===== src/rtl/sbox_arbiter_if.sv =====
// Requester/ROM bundle for sbox_arbiter: two S-box requesters plus the shared ROM port.
// slave = arbiter side, master = requesters and ROM (testbench or surrounding datapath).
interface sbox_arbiter_if;
  logic       req0;
  logic       req1;
  logic [7:0] addr0;
  logic [7:0] addr1;
  logic       en_de0;
  logic       en_de1;
  logic       lock0;
  logic       lock1;
  logic       gnt0;
  logic       gnt1;
  logic       vld0;
  logic       vld1;
  logic [7:0] rsp_data;
  logic [7:0] sbox_in;
  logic       ce;
  logic       re;
  logic       sbox_en_de;
  logic [7:0] sbox_out;

  modport slave (
    input  req0, req1, addr0, addr1, en_de0, en_de1, lock0, lock1, sbox_out,
    output gnt0, gnt1, vld0, vld1, rsp_data, sbox_in, ce, re, sbox_en_de
  );

  modport master (
    output req0, req1, addr0, addr1, en_de0, en_de1, lock0, lock1, sbox_out,
    input  gnt0, gnt1, vld0, vld1, rsp_data, sbox_in, ce, re, sbox_en_de
  );
endinterface


===== src/rtl/sbox_arbiter.sv =====
// Two-requester arbiter in front of a single S-box ROM with optional burst locking.
// SBOX_ARB_RR_EN selects round-robin contention; undefined gives fixed priority to requester 0.
module sbox_arbiter #(
  parameter int unsigned LOCK_MAX = 4
) (
  input logic          clk,
  input logic          rst_n,
  sbox_arbiter_if.slave io_bus
);

  typedef enum logic [1:0] {StIdle, StOwn0, StOwn1} state_e;

  localparam logic [3:0] LockMaxC = 4'(LOCK_MAX);

  state_e     r_state;
  logic [3:0] r_lock_cnt;
  logic       r_last_gnt;
  logic       r_vld0;
  logic       r_vld1;
  logic       r_force_vld;
  logic       r_force_who;

  logic       w_gnt0;
  logic       w_gnt1;
  logic       w_any_gnt;
  logic       w_lock;
  logic       w_same_owner;
  logic [3:0] w_cnt_nxt;

  always_comb begin
    w_gnt0 = 1'b0;
    w_gnt1 = 1'b0;
    if (!rst_n) begin
      w_gnt0 = 1'b0;
      w_gnt1 = 1'b0;
    end else if (r_state == StOwn0 && io_bus.req0) begin
      w_gnt0 = 1'b1;
    end else if (r_state == StOwn1 && io_bus.req1) begin
      w_gnt1 = 1'b1;
    end else if (io_bus.req0 && io_bus.req1) begin
      if (r_force_vld) begin
        // Owner just hit LOCK_MAX: the other side gets this cycle.
        w_gnt0 = r_force_who;
        w_gnt1 = ~r_force_who;
      end else begin
`ifdef SBOX_ARB_RR_EN
        w_gnt0 = r_last_gnt;
        w_gnt1 = ~r_last_gnt;
`else
        w_gnt0 = 1'b1;
`endif
      end
    end else begin
      w_gnt0 = io_bus.req0;
      w_gnt1 = io_bus.req1;
    end
  end

  assign w_any_gnt    = w_gnt0 | w_gnt1;
  assign w_lock       = w_gnt0 ? io_bus.lock0 : io_bus.lock1;
  assign w_same_owner = (w_gnt0 && r_state == StOwn0) || (w_gnt1 && r_state == StOwn1);
  assign w_cnt_nxt    = w_same_owner ? (r_lock_cnt + 4'd1) : 4'd1;

  always_ff @(posedge clk or negedge rst_n) begin
    if (!rst_n) begin
      r_state     <= StIdle;
      r_lock_cnt  <= 4'd0;
      r_last_gnt  <= 1'b1;
      r_vld0      <= 1'b0;
      r_vld1      <= 1'b0;
      r_force_vld <= 1'b0;
      r_force_who <= 1'b0;
    end else begin
      r_vld0      <= w_gnt0;
      r_vld1      <= w_gnt1;
      r_force_vld <= 1'b0;
      if (w_any_gnt) begin
        r_last_gnt <= w_gnt1;
        if (w_lock && (w_cnt_nxt < LockMaxC)) begin
          r_state    <= w_gnt1 ? StOwn1 : StOwn0;
          r_lock_cnt <= w_cnt_nxt;
        end else begin
          r_state    <= StIdle;
          r_lock_cnt <= 4'd0;
          if (w_lock) begin
            r_force_vld <= 1'b1;
            r_force_who <= w_gnt1;
          end
        end
      end else begin
        r_state    <= StIdle;
        r_lock_cnt <= 4'd0;
      end
    end
  end

  assign io_bus.gnt0       = w_gnt0;
  assign io_bus.gnt1       = w_gnt1;
  assign io_bus.ce         = w_any_gnt;
  assign io_bus.re         = w_any_gnt;
  assign io_bus.sbox_in    = w_gnt0 ? io_bus.addr0 : (w_gnt1 ? io_bus.addr1 : 8'h00);
  assign io_bus.sbox_en_de = w_gnt0 ? io_bus.en_de0 : (w_gnt1 ? io_bus.en_de1 : 1'b0);
  assign io_bus.vld0       = r_vld0;
  assign io_bus.vld1       = r_vld1;
  assign io_bus.rsp_data   = (r_vld0 | r_vld1) ? io_bus.sbox_out : 8'h00;

endmodule

===== src/flat_wrapper.sv =====
// flat-port wrapper written by rule: the top's interface ports become plain ports
module sbox_arbiter_flat 
#(
  parameter int unsigned LOCK_MAX = 4
)
  (clk, rst_n, io_bus_req0, io_bus_req1, io_bus_addr0, io_bus_addr1, io_bus_en_de0, io_bus_en_de1, io_bus_lock0, io_bus_lock1, io_bus_sbox_out, io_bus_gnt0, io_bus_gnt1, io_bus_vld0, io_bus_vld1, io_bus_rsp_data, io_bus_sbox_in, io_bus_ce, io_bus_re, io_bus_sbox_en_de);
  sbox_arbiter_if io_bus_i ();
  input logic clk;
  input logic rst_n;
  input wire logic [$bits(io_bus_i.req0)-1:0] io_bus_req0;
  input wire logic [$bits(io_bus_i.req1)-1:0] io_bus_req1;
  input wire logic [$bits(io_bus_i.addr0)-1:0] io_bus_addr0;
  input wire logic [$bits(io_bus_i.addr1)-1:0] io_bus_addr1;
  input wire logic [$bits(io_bus_i.en_de0)-1:0] io_bus_en_de0;
  input wire logic [$bits(io_bus_i.en_de1)-1:0] io_bus_en_de1;
  input wire logic [$bits(io_bus_i.lock0)-1:0] io_bus_lock0;
  input wire logic [$bits(io_bus_i.lock1)-1:0] io_bus_lock1;
  input wire logic [$bits(io_bus_i.sbox_out)-1:0] io_bus_sbox_out;
  output wire logic [$bits(io_bus_i.gnt0)-1:0] io_bus_gnt0;
  output wire logic [$bits(io_bus_i.gnt1)-1:0] io_bus_gnt1;
  output wire logic [$bits(io_bus_i.vld0)-1:0] io_bus_vld0;
  output wire logic [$bits(io_bus_i.vld1)-1:0] io_bus_vld1;
  output wire logic [$bits(io_bus_i.rsp_data)-1:0] io_bus_rsp_data;
  output wire logic [$bits(io_bus_i.sbox_in)-1:0] io_bus_sbox_in;
  output wire logic [$bits(io_bus_i.ce)-1:0] io_bus_ce;
  output wire logic [$bits(io_bus_i.re)-1:0] io_bus_re;
  output wire logic [$bits(io_bus_i.sbox_en_de)-1:0] io_bus_sbox_en_de;
  assign io_bus_i.req0 = io_bus_req0;
  assign io_bus_i.req1 = io_bus_req1;
  assign io_bus_i.addr0 = io_bus_addr0;
  assign io_bus_i.addr1 = io_bus_addr1;
  assign io_bus_i.en_de0 = io_bus_en_de0;
  assign io_bus_i.en_de1 = io_bus_en_de1;
  assign io_bus_i.lock0 = io_bus_lock0;
  assign io_bus_i.lock1 = io_bus_lock1;
  assign io_bus_i.sbox_out = io_bus_sbox_out;
  assign io_bus_gnt0 = io_bus_i.gnt0;
  assign io_bus_gnt1 = io_bus_i.gnt1;
  assign io_bus_vld0 = io_bus_i.vld0;
  assign io_bus_vld1 = io_bus_i.vld1;
  assign io_bus_rsp_data = io_bus_i.rsp_data;
  assign io_bus_sbox_in = io_bus_i.sbox_in;
  assign io_bus_ce = io_bus_i.ce;
  assign io_bus_re = io_bus_i.re;
  assign io_bus_sbox_en_de = io_bus_i.sbox_en_de;
  sbox_arbiter #(.LOCK_MAX(LOCK_MAX)) u_core (.clk(clk), .rst_n(rst_n), .io_bus(io_bus_i));
endmodule

===== config.mk =====
export PLATFORM = asap7
export DESIGN_NAME = sbox_arbiter_flat
export DESIGN_NICKNAME = d
export VERILOG_FILES = /design/src/rtl/sbox_arbiter_if.sv /design/src/rtl/sbox_arbiter.sv /design/src/flat_wrapper.sv
export SDC_FILE = /design/constraint.sdc
export NUM_CORES = 1
export LEC_CHECK = 0
export ABC_AREA = 1
export BUFFER_PORTS_ARGS = -buffer_cell BUFx4_ASAP7_75t_R
export CORE_MARGIN = 3
export CORE_UTILIZATION = 34
export CORNER = WC
export DETAILED_ROUTE_END_ITERATION = 16
export GPL_TIMING_DRIVEN = 0
export PLACE_DENSITY = 0.68
export SYNTH_ARGS = -nofsm -noshare
export SYNTH_HDL_FRONTEND = slang
export SYNTH_SLANG_ARGS = --single-unit

===== constraint.sdc =====
# times in ps, capacitances in fF
create_clock -name clk -period 470 [get_ports clk]
set_input_delay 47 -clock clk [delete_from_list [all_inputs] [get_ports clk]]
set_output_delay 47 -clock clk [all_outputs]
set_load 10 [all_outputs]

==> out/results.ini <==
[route]
wirelength_um = 420
m2Wirelength_um = 131
viasPerCell = 5.74
drc = 0
wl_per_cell_um = 2.16
dr.pass1.iters = 2
vias = 1114
drtIter0Drc = 15
dr_wl_m4_um = 62
ant_nets = 0
m3_length_um = 145

[clocking]
htreeDepth = 1
clk_path_buf_depth = 2
clock_sinks = 8
tritoncts = done
numCtsBuffers = 3
clkTransAtPathRegs_ps = 24
clk_latency_ps = 56
clockRootBuffer = BUFx2

[timing]
hold_viol = 0
fin_crit_sh_pct = 98.6
maxSlewViolCount = 0
setup_viol = 0
relSlewSlack_pct = 68.7
fmaxAchievable_ghz = 2.16
rsz0062_at_grt = true
fin_skew_ps = 3.72
period_minus_slack_ps = 463
fin_setup_tns_ps = 0
tightest_slew_ps = 100

[min_path]
holdCritPathClass = in2async

[placed_design]
hpwl_um = 371
numPortBuffers = 54
dp.cells = 190
gp_congestion = 0.492

[floorplanning]
core_area_um2 = 28.5
die_x_um = 11.6
row_count = 19
initial_core_util_pct = 37.3
die_y_um = 11.6
dieArea_um2 = 134
ioPinCount = 55

[setup_path]
ff2ff_path_depth = 9
critPathMaxStageDelay_ps = 123
critPathMaxFanout = 5
cpMaxStageDelayCell = DFFASRHQNx1
required_ps = 423
endpoint_kind = output port
cp-start-kind = flip-flop
worst-setup-path-type = reg2out
crit_chain = INVx1 -> NOR2x1 -> OAI21x1 -> NAND2x2 -> AOI21x1 -> INVx2 -> BUFx6f -> BUFx12f
arrival_ps = 416

[logic_synthesis]
ys_ff_latch = 8
ys_seq_area_share_pct = 28.5
synthSimpleGateAreaFrac_pct = 19.9
syn_area_um2 = 10.6
synth_warnings = 1
synth_compound_area_share_pct = 33.8
synth_comb_area_leader = compound AO/OA/AOI/OAI gates
ys_async_sr_fraction_pct = 100
synth_cells = 91
syn_area_per_cell_um2 = 0.117
yosys.area_share.xor_xnor_pct = 1.51
synth_fa_ha_area_share_pct = 0
yosys.cell_types.count = 21
ys.flop_type = DFFASRHQNx1

[layout]
drive_gt1_share_pct = 60.9
final_core_util_pct = 66.9
fin_cells = 194
fillers = 185
area_growth_pct = 79.5
diodes = 0
fin_nets = 190

[global_routing]
overflow = 0
grt_max_degree = 13
grt_pass1_vias = 1115
grt_pass1_wl_um = 619
grt.total_usage_pct = 3.74

[run]
cap_violations = 0

[pwr]
leakage_nw = 267
ir_drop_mv = 1.31
powerDensity_nw_per_um2 = 3200

[outcome]
status = finished clean

-- registers in the layout, indices dropped and copies added, names as in the netlist --
register / cells
u_core.io_bus.vld0: 1
u_core.io_bus.vld1: 1
u_core.r_force_vld: 1
u_core.r_force_who: 1
u_core.r_lock_cnt: 2
u_core.r_state: 2
-- layout make-up --
class / instances / area (um2) / share of cell area [%]
inverters: 14 / 0.700 / 3.66
tie cells: 8 / 0.350 / 1.83
multi-input cells: 56 / 6.25 / 32.7
plain buffers: 4 / 0.452 / 2.37
clock buffers: 3 / 0.219 / 1.15
repair buffers: 63 / 6.98 / 36.6
flip-flops and latches: 8 / 3.03 / 15.9
well taps: 38 / 1.11 / 5.80
-- kinds of logic after synthesis --
group	after synthesis
compound gates	32
other cells	1
xor+xnor	1
simple gates	22
flops	8
buf+inv	27
-- what timing repair did --
action / 4_1_cts / 5_1_grt
hold endpoints to repair: 8 / 0
setup endpoints to repair: 11 / 11
resized for setup: 33 / 6
gates cloned: 1 / 0
setup buffers: 6 / 2
pin swaps: 10 / 12
hold buffers: 1 / 0
-- where the power goes --
group          switching (mW)  leakage, nW  internal [mW]
clock                 0.00524         2.83        0.00507
sequential           0.000463         15.5         0.0104
combinational          0.0226          249         0.0172
total                  0.0283          267         0.0326
-- metrics by stage --
| step | setup WS (ps) | hold slack [ps] | area [um2] | power, mW |
|---|---|---|---|---|
| 6_report | 6.71 | 15.8 | 19.1 | 0.0612 |
| 5_1_grt | -12.5 | 13.1 | 19.1 | 0.0634 |
| 3_3_place_gp | 29.0 | 55.2 | 17.6 | 0.0475 |
| 2_1_floorplan | 12.4 | 18.8 | 10.9 | 0.0344 |
| 4_1_cts | -6.14 | 15.2 | 19.0 | 0.0611 |
| 3_5_place_dp | 26.0 | 55.1 | 17.6 | 0.0477 |
-- metal layers --
metal,part of all wire [%],vias up,global-route usage [%]
M1,-,421,-
M2,31,568,6.45
M3,35,79,5.51
M4,15,44,2.95
M5,19,2,4.07
M6,0,0,0
M7,0,-,0
-- cell usage in the layout (no fill, tap or decap) --
master	count
DFFASRHQNx1	8
AND2x2	2
AND3x1	1
OA211x2	1
INVx2	4
NOR2x1	5
NOR2x2	3
BUFx6f	12
INVx3	1
BUFx4f	1
AOI21x1	6
OAI21x1	7
XOR2x2	1
NAND2x1	7
BUFx4	42
AO32x1	9
BUFx3	2
TIEHIx1	8
BUFx12f	2
NAND2x2	4
INVx1	9
NAND3x1	1
OA21x2	9
BUFx2	11
-- final timing paths --
| path | start | endpoint | slack, ps |
|---|---|---|---|
| max | u_core.r_state[1] | io_bus_re | 7 |
| min | rst_n | u_core.r_state[0] | 16 |
| max reg2reg | u_core.r_state[1] | u_core.r_force_who | 22 |
| min reg2reg | u_core.r_force_who | u_core.r_force_who | 114 |
| max in group asynchronous | rst_n | u_core.r_lock_cnt[0] | 434 |
| min in group clk | io_bus_lock0 | u_core.r_state[0] | 54 |
-- worst max-delay path, delay by kind of cell (launching register included) --
family,cells,cell delay (ps)
flops,1,123
compound gates,2,69
buf+inv,4,111
simple gates,2,54
-- synthesized netlist by cell type, types with 2 or more instances --
cell type,n,area share (%)
NAND2x1,9,7.4
NOR2x1,7,5.8
AO32x1,9,9.9
OA21x2,9,8.6
INVx2,3,1.6
OAI21x1,7,7.7
AOI21x1,6,6.6
INVx1,10,4.1
BUFx2,11,7.5
DFFASRHQNx1,8,28
AND2x2,2,1.6
No activity file was read; power rests on OpenSTA's default activity.
